`src/rtl/pwm_pkg.sv`:
```
// -----------------------------------------------------------------------------
// pwm_pkg
// Shared types and defaults for the PWM compare stage.
//   - upd_state_e : duty-update handshake FSM states (IDLE, PENDING)
//   - db_state_e  : dead-time generator FSM states (OFF, DEAD, HI, LO)
//   - PWM_WIDTH_DEF / DEADBAND_DEF : default parameter values
//   - clamp_duty  : saturating limit helper for requested duty values
// -----------------------------------------------------------------------------
package pwm_pkg;

    localparam int PWM_WIDTH_DEF = 4;
    localparam int DEADBAND_DEF  = 1;

    // Duty-update handshake states.
    typedef enum logic {
        IDLE    = 1'b0,
        PENDING = 1'b1
    } upd_state_e;

    // Dead-time generator states.
    //   OFF  : post-reset, both outputs low
    //   DEAD : both outputs low while the dead counter runs
    //   HI   : high-side output on
    //   LO   : low-side (complementary) output on
    typedef enum logic [1:0] {
        OFF  = 2'd0,
        DEAD = 2'd1,
        HI   = 2'd2,
        LO   = 2'd3
    } db_state_e;

    // Saturate a requested duty at the full-period value.
    function automatic logic [31:0] clamp_duty(input logic [31:0] duty,
                                               input logic [31:0] limit);
        logic [31:0] res;
        if (duty > limit) begin
            res = limit;
        end else begin
            res = duty;
        end
        return res;
    endfunction

endpackage : pwm_pkg

```
`src/rtl/deadband_gen.sv`:
```
// -----------------------------------------------------------------------------
// deadband_gen
// Turns a single raw PWM level into a complementary output pair with dead time.
// Every rising edge on either output is delayed by DEADBAND cycles after the
// raw level changes; falling edges leave with one cycle of latency. A raw pulse
// no longer than DEADBAND cycles never reaches its output because the dead
// counter restarts whenever the raw level flips while it is still counting.
//
// Ports:
//   clk     in   rising-edge clock
//   reset   in   synchronous active-high reset
//   raw_i   in   raw PWM level (combinational compare result)
//   pwm_o   out  high-side output, registered
//   pwm_n_o out  low-side output, registered
// -----------------------------------------------------------------------------
module deadband_gen
    import pwm_pkg::*;
#(
    parameter int DEADBAND = DEADBAND_DEF
) (
    input  logic clk,
    input  logic reset,
    input  logic raw_i,
    output logic pwm_o,
    output logic pwm_n_o
);

    localparam logic [3:0] DEAD_CYCLES = 4'(DEADBAND);

    db_state_e  state_q, state_d;
    logic       tgt_q, tgt_d;      // side to switch on once dead time expires
    logic [3:0] cnt_q, cnt_d;      // dead cycles elapsed, starts at 1
    logic       pwm_q, pwm_n_q;

    // Next-state logic for the dead-time FSM.
    always_comb begin
        state_d = state_q;
        tgt_d   = tgt_q;
        cnt_d   = cnt_q;
        case (state_q)
            OFF: begin
                state_d = DEAD;
                tgt_d   = raw_i;
                cnt_d   = 4'd1;
            end
            DEAD: begin
                if (raw_i != tgt_q) begin
                    // Raw level flipped mid dead time: retarget and restart.
                    tgt_d = raw_i;
                    cnt_d = 4'd1;
                end else if (cnt_q >= DEAD_CYCLES) begin
                    state_d = tgt_q ? HI : LO;
                end else begin
                    cnt_d = cnt_q + 4'd1;
                end
            end
            HI: begin
                if (!raw_i) begin
                    state_d = DEAD;
                    tgt_d   = 1'b0;
                    cnt_d   = 4'd1;
                end else begin
                    state_d = HI;
                end
            end
            LO: begin
                if (raw_i) begin
                    state_d = DEAD;
                    tgt_d   = 1'b1;
                    cnt_d   = 4'd1;
                end else begin
                    state_d = LO;
                end
            end
            default: begin
                state_d = OFF;
                tgt_d   = 1'b0;
                cnt_d   = 4'd0;
            end
        endcase
    end

    // State, counter and registered output decode.
    always_ff @(posedge clk) begin
        if (reset) begin
            state_q <= OFF;
            tgt_q   <= 1'b0;
            cnt_q   <= 4'd0;
            pwm_q   <= 1'b0;
            pwm_n_q <= 1'b0;
        end else begin
            state_q <= state_d;
            tgt_q   <= tgt_d;
            cnt_q   <= cnt_d;
            pwm_q   <= (state_d == HI);
            pwm_n_q <= (state_d == LO);
        end
    end

    assign pwm_o   = pwm_q;
    assign pwm_n_o = pwm_n_q;

endmodule : deadband_gen

```
`src/rtl/pwm_compare.sv`:
```
// -----------------------------------------------------------------------------
// pwm_compare
// PWM stage fed by a free-running up counter. Compares the incoming count with
// the active duty every cycle and registers the result. New duty values are
// accepted over valid/ready into a shadow register and only become active at
// the period boundary, so a running period is never cut short or stretched.
//
// Optional feature macro: PWM_COMPLEMENT_EN
//   defined   -> pwm_n_out port exists; outputs pass through deadband_gen
//   undefined -> pwm_out is the registered raw compare, no dead-time logic
//
// Ports:
//   clk        in   rising-edge clock (same as the counter)
//   reset      in   synchronous active-high reset
//   count      in   WIDTH-bit counter value
//   duty_in    in   requested duty, WIDTH+1 bits, clamped to 2^WIDTH
//   duty_valid in   duty_in valid this cycle
//   duty_ready out  high while a new duty can be accepted
//   pwm_out    out  high-side PWM output, registered
//   pwm_n_out  out  complementary output (PWM_COMPLEMENT_EN only)
//   wrap       out  registered one-cycle pulse at each period boundary
// -----------------------------------------------------------------------------
module pwm_compare
    import pwm_pkg::*;
#(
    parameter int WIDTH    = PWM_WIDTH_DEF,
    parameter int DEADBAND = DEADBAND_DEF
) (
    input  logic             clk,
    input  logic             reset,
    input  logic [WIDTH-1:0] count,
    input  logic [WIDTH:0]   duty_in,
    input  logic             duty_valid,
    output logic             duty_ready,
    output logic             pwm_out,
`ifdef PWM_COMPLEMENT_EN
    output logic             pwm_n_out,
`endif
    output logic             wrap
);

    localparam logic [WIDTH-1:0] COUNT_MAX  = {WIDTH{1'b1}};
    localparam logic [WIDTH-1:0] COUNT_ZERO = {WIDTH{1'b0}};
    localparam logic [WIDTH:0]   DUTY_FULL  = {1'b1, {WIDTH{1'b0}}};
    localparam logic [WIDTH:0]   DUTY_ZERO  = {(WIDTH+1){1'b0}};

    // Reject dead-time settings the 4-bit dead counter cannot represent.
    if (DEADBAND < 1 || DEADBAND > 15) begin : g_deadband_range
        $error("pwm_compare: DEADBAND must be in 1..15");
    end

    upd_state_e       state_q, state_d;
    logic [WIDTH-1:0] prev_count_q;
    logic [WIDTH:0]   shadow_q, shadow_d;
    logic [WIDTH:0]   active_q, active_d;
    logic             ready_q;
    logic             wrap_q;

    logic             wrap_now_s;
    logic [WIDTH:0]   clamped_s;
    logic [WIDTH:0]   eff_s;
    logic             raw_s;

    // Only a step from the top value straight to zero is a period boundary;
    // other drops (e.g. upstream reset) must not trigger a duty swap.
    assign wrap_now_s = (prev_count_q == COUNT_MAX) && (count == COUNT_ZERO);

    assign clamped_s = (WIDTH+1)'(clamp_duty(32'(duty_in), 32'(DUTY_FULL)));

    // Duty-update FSM: accept into shadow, promote to active at wrap.
    always_comb begin
        state_d  = state_q;
        shadow_d = shadow_q;
        active_d = active_q;
        case (state_q)
            IDLE: begin
                if (duty_valid) begin
                    // An accept coinciding with wrap waits for the next wrap.
                    shadow_d = clamped_s;
                    state_d  = PENDING;
                end else begin
                    state_d  = IDLE;
                end
            end
            PENDING: begin
                if (wrap_now_s) begin
                    active_d = shadow_q;
                    state_d  = IDLE;
                end else begin
                    state_d  = PENDING;
                end
            end
            default: begin
                state_d  = IDLE;
                shadow_d = DUTY_ZERO;
                active_d = DUTY_ZERO;
            end
        endcase
    end

    // Effective duty: the promoted shadow already drives the wrap cycle.
    always_comb begin
        if ((state_q == PENDING) && wrap_now_s) begin
            eff_s = shadow_q;
        end else begin
            eff_s = active_q;
        end
    end

    // Zero-extended unsigned compare; duty 2^WIDTH keeps the output high.
    assign raw_s = ({1'b0, count} < eff_s);

    // Handshake state, duty registers, wrap detection.
    always_ff @(posedge clk) begin
        if (reset) begin
            state_q      <= IDLE;
            shadow_q     <= DUTY_ZERO;
            active_q     <= DUTY_ZERO;
            prev_count_q <= COUNT_ZERO;
            ready_q      <= 1'b1;
            wrap_q       <= 1'b0;
        end else begin
            state_q      <= state_d;
            shadow_q     <= shadow_d;
            active_q     <= active_d;
            prev_count_q <= count;
            ready_q      <= (state_d == IDLE);
            wrap_q       <= wrap_now_s;
        end
    end

    assign duty_ready = ready_q;
    assign wrap       = wrap_q;

`ifdef PWM_COMPLEMENT_EN
    deadband_gen #(
        .DEADBAND (DEADBAND)
    ) u_deadband_gen (
        .clk     (clk),
        .reset   (reset),
        .raw_i   (raw_s),
        .pwm_o   (pwm_out),
        .pwm_n_o (pwm_n_out)
    );
`else
    logic pwm_q;

    // Registered raw compare output.
    always_ff @(posedge clk) begin
        if (reset) begin
            pwm_q <= 1'b0;
        end else begin
            pwm_q <= raw_s;
        end
    end

    assign pwm_out = pwm_q;
`endif

endmodule : pwm_compare

```
`config.mk`:
```
export PLATFORM = asap7
export DESIGN_NAME = pwm_compare
export DESIGN_NICKNAME = d
export VERILOG_FILES = /design/src/rtl/pwm_pkg.sv /design/src/rtl/deadband_gen.sv /design/src/rtl/pwm_compare.sv
export SDC_FILE = /design/constraint.sdc
export NUM_CORES = 1
export LEC_CHECK = 0
export BUFFER_PORTS_ARGS = -buffer_cell BUFx2_ASAP7_75t_R
export CORE_ASPECT_RATIO = 1.2
export CORE_MARGIN = 3
export CORE_UTILIZATION = 54
export CORNER = WC
export DETAILED_ROUTE_END_ITERATION = 6
export PLACE_DENSITY = 0.8
export RECOVER_POWER = 25
export REMOVE_ABC_BUFFERS = 1
export SLEW_MARGIN = 20
export SYNTH_ARGS = -nofsm -noshare
export SYNTH_HDL_FRONTEND = slang
export SYNTH_SLANG_ARGS = --single-unit
```
`constraint.sdc`:
```
# times in ps, capacitances in fF
create_clock -name clk -period 391 [get_ports clk]
set_clock_uncertainty 20 [all_clocks]
set_input_delay 78.2 -clock clk [delete_from_list [all_inputs] [get_ports clk]]
set_output_delay 78.2 -clock clk [all_outputs]
set_load 2 [all_outputs]
```
==> summary by stage, run 1 <==
Outcome
The run finished with clean final reports.

Clocking
The CTS buffer count is 3. The clock transition at the register clock pins on the worst setup and hold paths after CTS is 48 ps. TritonCTS built the clock tree. The root buffer cell chosen for the clock tree is BUFx2.

The post-cts hold buffer count is 0. Buffers added to address setup during post-CTS repair amount to 0. The number of gates resized after CTS was 0. Clock tree synthesis found a total of 18 sinks. CTS built an H-tree with a depth of 1. The clock passes through at most 2 buffers. For the worst-skew pair, the clock arrives at the later sink with an insertion delay of 66 ps.

Cells and area
In the final design database the tool counted 119 nets. The final cell count without fillers is 142. The repair_antennas step left the layout with diodes totalling 0. Measured on the finished design, the core utilization comes to 0.709. The area growth from synthesis to layout is 22.1%. The fraction of final layout cells with drive strength greater than 1 is 0.453.

Job
The tool flagged a number of max-cap violations equal to 0.

Logic synthesis
The mean instance size in the synthesized netlist is 0.140 sq um. The async set-reset flop share out of synthesis is 0. Synthesis produced a netlist whose cell count is 85. Sorting the synthesized cells by how often they occur yields 18 x DFFHQNx1, 11 x INVx1, 7 x NAND2x1. By area the synthesized netlist is led by DFFHQNx1 44%, OA31x2 5.5%, NAND2x1 5.1%. The number of library cell types mapped by synthesis is 25.

Among all cell types in the netlist, the one instantiated most often is DFFHQNx1. Of the post-synthesis cell area, the dominant cell type holds 0.441. The Yosys warning count is 1.

The prevailing post-synth register cell is DFFHQNx1. Summing every instance area after synthesis gives 11.9 sq um. The number of storage elements in the synthesis netlist is 18. The largest area contributor in the netlist is DFFHQNx1.

The sequential cell area fraction in the yosys report is 0.441.

Pwr
The standby leakage power is 163 nW. The share of power burned in combinational logic is 0.107. Total power for the finished layout comes to 0.0755 mW. The portion of total power attributed to sequential cells is 0.593. Of the total power, the clock network draws 0.301. In this run the power density over the cells is 5200 nW/um^2.

The reported net switching power is 0.0178 mW. The highest ir drop seen on vdd is 2.69 mV. The internal portion of the total power is 0.0575 mW.

Of the total power, the share spent switching nets is 0.236.

Placement
The count of port buffers added during placement is 14. The half-perimeter wire length after detailed placement is 175 um. Routability-driven placement finished with a final weighted congestion of 0.485. In this run, placement finished with an instance count of 137.

Floorplan
The core region is 20.5 sq um. The die outline area is 115 sq um. 15 I/O pins were placed. From left edge to right edge, the die measures 10.3 um.

The initial core utilization is 0.581. The initialized floorplan defines 18 standard-cell rows. The vertical extent of the die is 11.1 um.

Setup path
Data on the critical path arrives at its endpoint at 409 ps. The beginning of the critical path is prev_count_q[3]. The worst reg2reg path startpoint is prev_count_q[3]. The category of the worst setup path launch point is a flop. STA classifies the critical path endpoint as a flop. The highest fanout seen on the critical path is 6. The required time of the critical path is 418 ps.

The category of the most critical setup path is reg -> reg.

Drt
The count of nets left with antenna violations once routing finished came out at 0. After detailed routing, the number of remaining DRC violations is 0. Dividing the detail-routed wire length by the instance count gives 1.46 um. The detailed router finished its first iteration with 32 violations. The via-per-instance ratio is 5.44. The number of vias after detailed routing is 773. The number of search-and-repair iterations in the first detailed-routing pass is 4. For this block, the routed nets add up to 207 um of wire.

Global route
Global routing finished with a remaining overflow of 0. Entering global routing, the biggest net connects 13 pins. The number of global-route vias before repair is 771.

The first global-routing pass estimated 320 um of wire. Across every metal layer, demand over resource in global routing totals 0.0218.

STA
The total count of max-transition violations in the final report is 0. The slew at the pin closest to its max-slew limit is 118 ps. The final period utilization is 0.975. The worst slew margin relative to its limit is 0.630.

The final setup violation count is 0. The post-route minimum period is 381 ps. The final hold violation count is 0.

The sum of negative setup slack is 0 ps. Based on the critical path, the design can be clocked at up to 2.62 GHz.

Min path
In this run the worst hold path is classified as in -> reg. The startpoint identified for the worst hold timing path is reset.
==> area by class of cell <==
type,count,area [sq um]
repair buffers,23,1.69
inverters,11,0.481
multi-input cells,50,5.72
well taps,36,1.05
clock buffers,4,0.335
fillers,104,5.95
flip-flops and latches,18,5.25
==> registers in the layout, indices dropped and copies added, names as in the netlist <==
name          count
active_q          5
shadow_q          5
prev_count_q      4
duty_ready        1
pwm_out           1
state_q           1
wrap              1
==> critical path, cell delays in order (launching register included) <==
cell and delay, ps:
DFFHQNx1 82, OR4x2 95, OR4x1 73, OAI21x1 19, OA31x2 43, OA21x2 30
==> worst paths after layout <==
path                            cells past startpoint     endpoint  slack, ps
worst max register to register                      5      pwm_out         10
worst min-delay path                                2  shadow_q[3]         12
worst min register to register                      2  active_q[4]         74
worst max-delay path                                5      pwm_out         10
==> per-stage QoR <==
stage | area [sq um] | worst slack, ps | hold slack [ps]
2_1_floorplan | 11.4 | 3.04 | 49.5
3_3_place_gp | 14.1 | -16.8 | 74.1
3_5_place_dp | 14.1 | -21.6 | 73.8
4_1_cts | 14.4 | 4.51 | 12.4
5_1_grt | 14.5 | -0.159 | 12.6
6_report | 14.5 | 9.58 | 12.0
==> power groups by stage <==
stage | combinational (mW) | sequential [mW] | clock (mW)
4_1_cts | 0.00810 | 0.0447 | 0.0229
3_3_place_gp | 0.00797 | 0.0465 | 0
3_5_place_dp | 0.00809 | 0.0465 | 0
5_1_grt | 0.00845 | 0.0448 | 0.0236
2_1_floorplan | 0.00366 | 0.0469 | 0
6_report | 0.00807 | 0.0447 | 0.0227
==> metal layers <==
layer  GRT usage  share of wire  wire, um
M6             0              0         0
M2        0.0371           0.35        73
M5        0.0134          0.048        10
M4        0.0133           0.13        27
M3        0.0431           0.46        95
M7             0              0         0
==> cells in the final DEF, fill, tap and decap left out, drive strengths merged <==
cell,count
AND2,5
AND3,2
AND4,3
AO21,3
AO32,1
AOI21,3
AOI211,2
AOI22,1
AOI221,1
BUF,27
DFFHQN,18
INV,11
NAND2,7
NOR2,1
NOR3,1
OA21,4
OA211,2
OA31,3
OAI21,1
OR2,3
OR3,4
OR4,3
==> cell families (layout without fill, tap and decap cells) <==
kind of cell	count (synthesis)	in the layout	share of synthesized area
AOI/OAI and AO/OA	21	21	0.239
buffers and inverters	17	38	0.0784
DFF	18	18	0.441
and+or+nand+nor	29	29	0.241
No activity file was read; power rests on OpenSTA's default activity.
==> run 2: changes to the inputs <==
- CORE_UTILIZATION: 54 -> 59
- PLACE_DENSITY: 0.8 -> 0.86
- clock period: 391 -> 440 ps (I/O delays scaled with it)
==> summary by stage, run 2 (synthesis results as in run 1) <==
Global route
The global-route wire length before repair is 348 um (+8.8%). The remaining global-route overflow is 0 (unchanged). The total routing resource utilization after global routing is 0.0247 (+0.00287). The largest net degree at the start of global routing was 13 (unchanged). The number of global-route vias before repair was 806 (+4.5%).

STA
The sum of negative setup slack is 0 ps (unchanged). The final hold slack came to 24.3 ps (+12.3 ps). The worst slew margin relative to its limit is 0.630 (about the same). The post-route minimum period is 389 ps (+8.08 ps). The maximum clock rate came to 2.57 GHz (-2.1%). The slack of the critical path was 50.5 ps (+40.9 ps). Setup repair after global routing left no endpoint under its margin. The final hold violation count was 0 (unchanged). The final period utilization is 0.885 (-0.0903). The slew at the pin closest to its max-slew limit was 118 ps (-0.0487 ps).

The total count of max-transition violations in the final report is 0 (unchanged). The final setup violation count is 0 (unchanged).

Min path
The cell count of the worst hold path came to 2 (unchanged). In this run the worst hold path is classified as in -> reg.

Placement
The half-perimeter wire length after detailed placement is 178 um (+1.4%). The setup slack at placement came to 13.9 ps (+35.5 ps). The count of port buffers added during placement is 14 (unchanged).

The cell area after placement is 13.7 sq um (-3.1%). The final weighted congestion of routability-driven global placement is 0.496 (+2.2%).

Pwr
The share of power burned in combinational logic is 0.100 (-0.007). The portion of total power attributed to sequential cells is 0.598 (+0.005). The switching share of total power is 0.236 (about the same). The reported net switching power was 0.0158 mW (-11%). The part of the power in the clock network is 0.302 (about the same). The power per unit of standard cell area is 4770 nW/um^2 (-8.2%). The internal power was 0.0509 mW (-12%). The highest ir drop seen on vdd is 1.89 mV (-30%). The standby leakage power came to 154 nW (-5.9%).

Floorplan
The die width is 10.1 um (-1.8%). The count of standard-cell rows was 17 (-1). The count of pins on the block boundary was 15 (unchanged). The initial core utilization is 0.640 (+0.0588).

The die outline area is 110 sq um (-3.8%). The vertical extent of the die is 10.9 um (-2.0%). The core region area is 18.6 sq um (-9.2%).

Drt
The via-per-instance ratio was 5.56 (+2.1%). The total wire length is 206 um (-0.48%). The number of search-and-repair iterations in the first detailed-routing pass was 2 (-2). The number of vias after detailed routing came to 745 (-3.6%). The routed length per placed instance is 1.54 um (+5.5%).

The number of DRC violations after detailed routing is 0 (unchanged). The violation count after the first detailed-routing iteration is 12 (-63%). The remaining antenna violation count came to 0 (unchanged).

Cells and area
The area growth from synthesis to layout is 17.6%. In the layout the commonest cells are 20 x BUFx2, 18 x DFFHQNx1, 11 x INVx1, 7 x NAND2x1, 5 x AND2x2. The design area is 14.0 sq um (-3.6%).

The fraction of final layout cells with drive strength greater than 1 is 0.410 (-0.0428). The number of inserted diodes was 0 (unchanged). The number of nets in the final layout is 113 (-5.0%). The largest registers in the layout are active_q (5), shadow_q (5), prev_count_q (4). The library cell used most frequently in the layout, excluding fill and tap cells, is BUFx2.

Clocking
The clock insertion delay at the later pin of the skew report came to 65 ps (about the same). The tree is rooted in a BUFx2. The TritonCTS clock tree is done. The clock transition at the register clock pins on the worst setup and hold paths after CTS is 49 ps (about the same).

The CTS buffer count is 3 (unchanged). The maximum count of clock buffers along a single path was 2 (unchanged). The post-cts hold buffer count is 0 (unchanged).

The post-cts resize count came to 0 (unchanged). The number of sinks on the clock net is 18 (unchanged). The buffer count from post-CTS setup fixing is 0 (unchanged). The number of H-tree levels is 1 (unchanged).

Setup path
The worst path arrival time is 417 ps (+8 ps). The category of the worst setup path launch point is a flop. The category of the most critical setup path is reg -> reg. The required time of the critical path was 467 ps (+49 ps). The highest fanout seen on the critical path is 6 (unchanged).

The number of cell instances on the worst register-to-register path is 5 (unchanged). The critical path capture point type is a flop.

Outcome
The flow ran to the end, and the final reports show no timing, DRC or antenna violations.

Job
The max capacitance violation total is 0 (unchanged).
==> run 2: path summary, 6_finish.rpt <==
| kind | start | end | slack (ps) |
|---|---|---|---|
| min | reset | active_q[2] | 24 |
| max | prev_count_q[3] | pwm_out | 51 |
| max reg2reg | prev_count_q[3] | pwm_out | 51 |
| min reg2reg | active_q[4] | active_q[4] | 76 |
==> run 2: worst max-delay path: stages, from the launching register on <==
cell and delay [ps]:
DFFHQNx1 81, OR4x1 95, OR3x2 77, NAND2x1 26, AO32x1 39, OA21x2 32
==> run 2: per-layer routing <==
metal	global-route usage	wire length, um	vias up
M3	0.0467	95	35
M5	0.00647	2	0
M1	-	-	318
M4	0.0242	36	4
M6	0	0	0
M2	0.0443	72	388
M7	0	0	-
==> run 2: layout make-up <==
type                       count  area (sq um)
timing repair buffer          17          1.24
multi-input combinational     50          5.70
fill                         111          4.59
sequential                    18          5.25
clock buffer                   4         0.335
tap                           34         0.991
inverter                      11         0.481
==> run 2: stage by stage <==
step | utilization | cells | power [mW]
4_1_cts | 0.754 | 134 | 0.0669
3_5_place_dp | 0.736 | 130 | 0.0482
5_1_grt | 0.753 | 134 | 0.0685
6_report | 0.753 | 134 | 0.0668
2_1_floorplan | - | 79 | 0.0450
3_3_place_gp | 0.736 | 130 | 0.0481
==> run 2: power groups by stage <==
| stage | registers, mW | clock network [mW] | logic [mW] |
|---|---|---|---|
| final | 0.0400 | 0.0202 | 0.00667 |
| after global routing | 0.0400 | 0.0214 | 0.00707 |
| after floorplan | 0.0417 | 0 | 0.00326 |
| after detailed placement | 0.0416 | 0 | 0.00668 |
| after CTS | 0.0400 | 0.0202 | 0.00669 |
| after global placement | 0.0415 | 0 | 0.00658 |
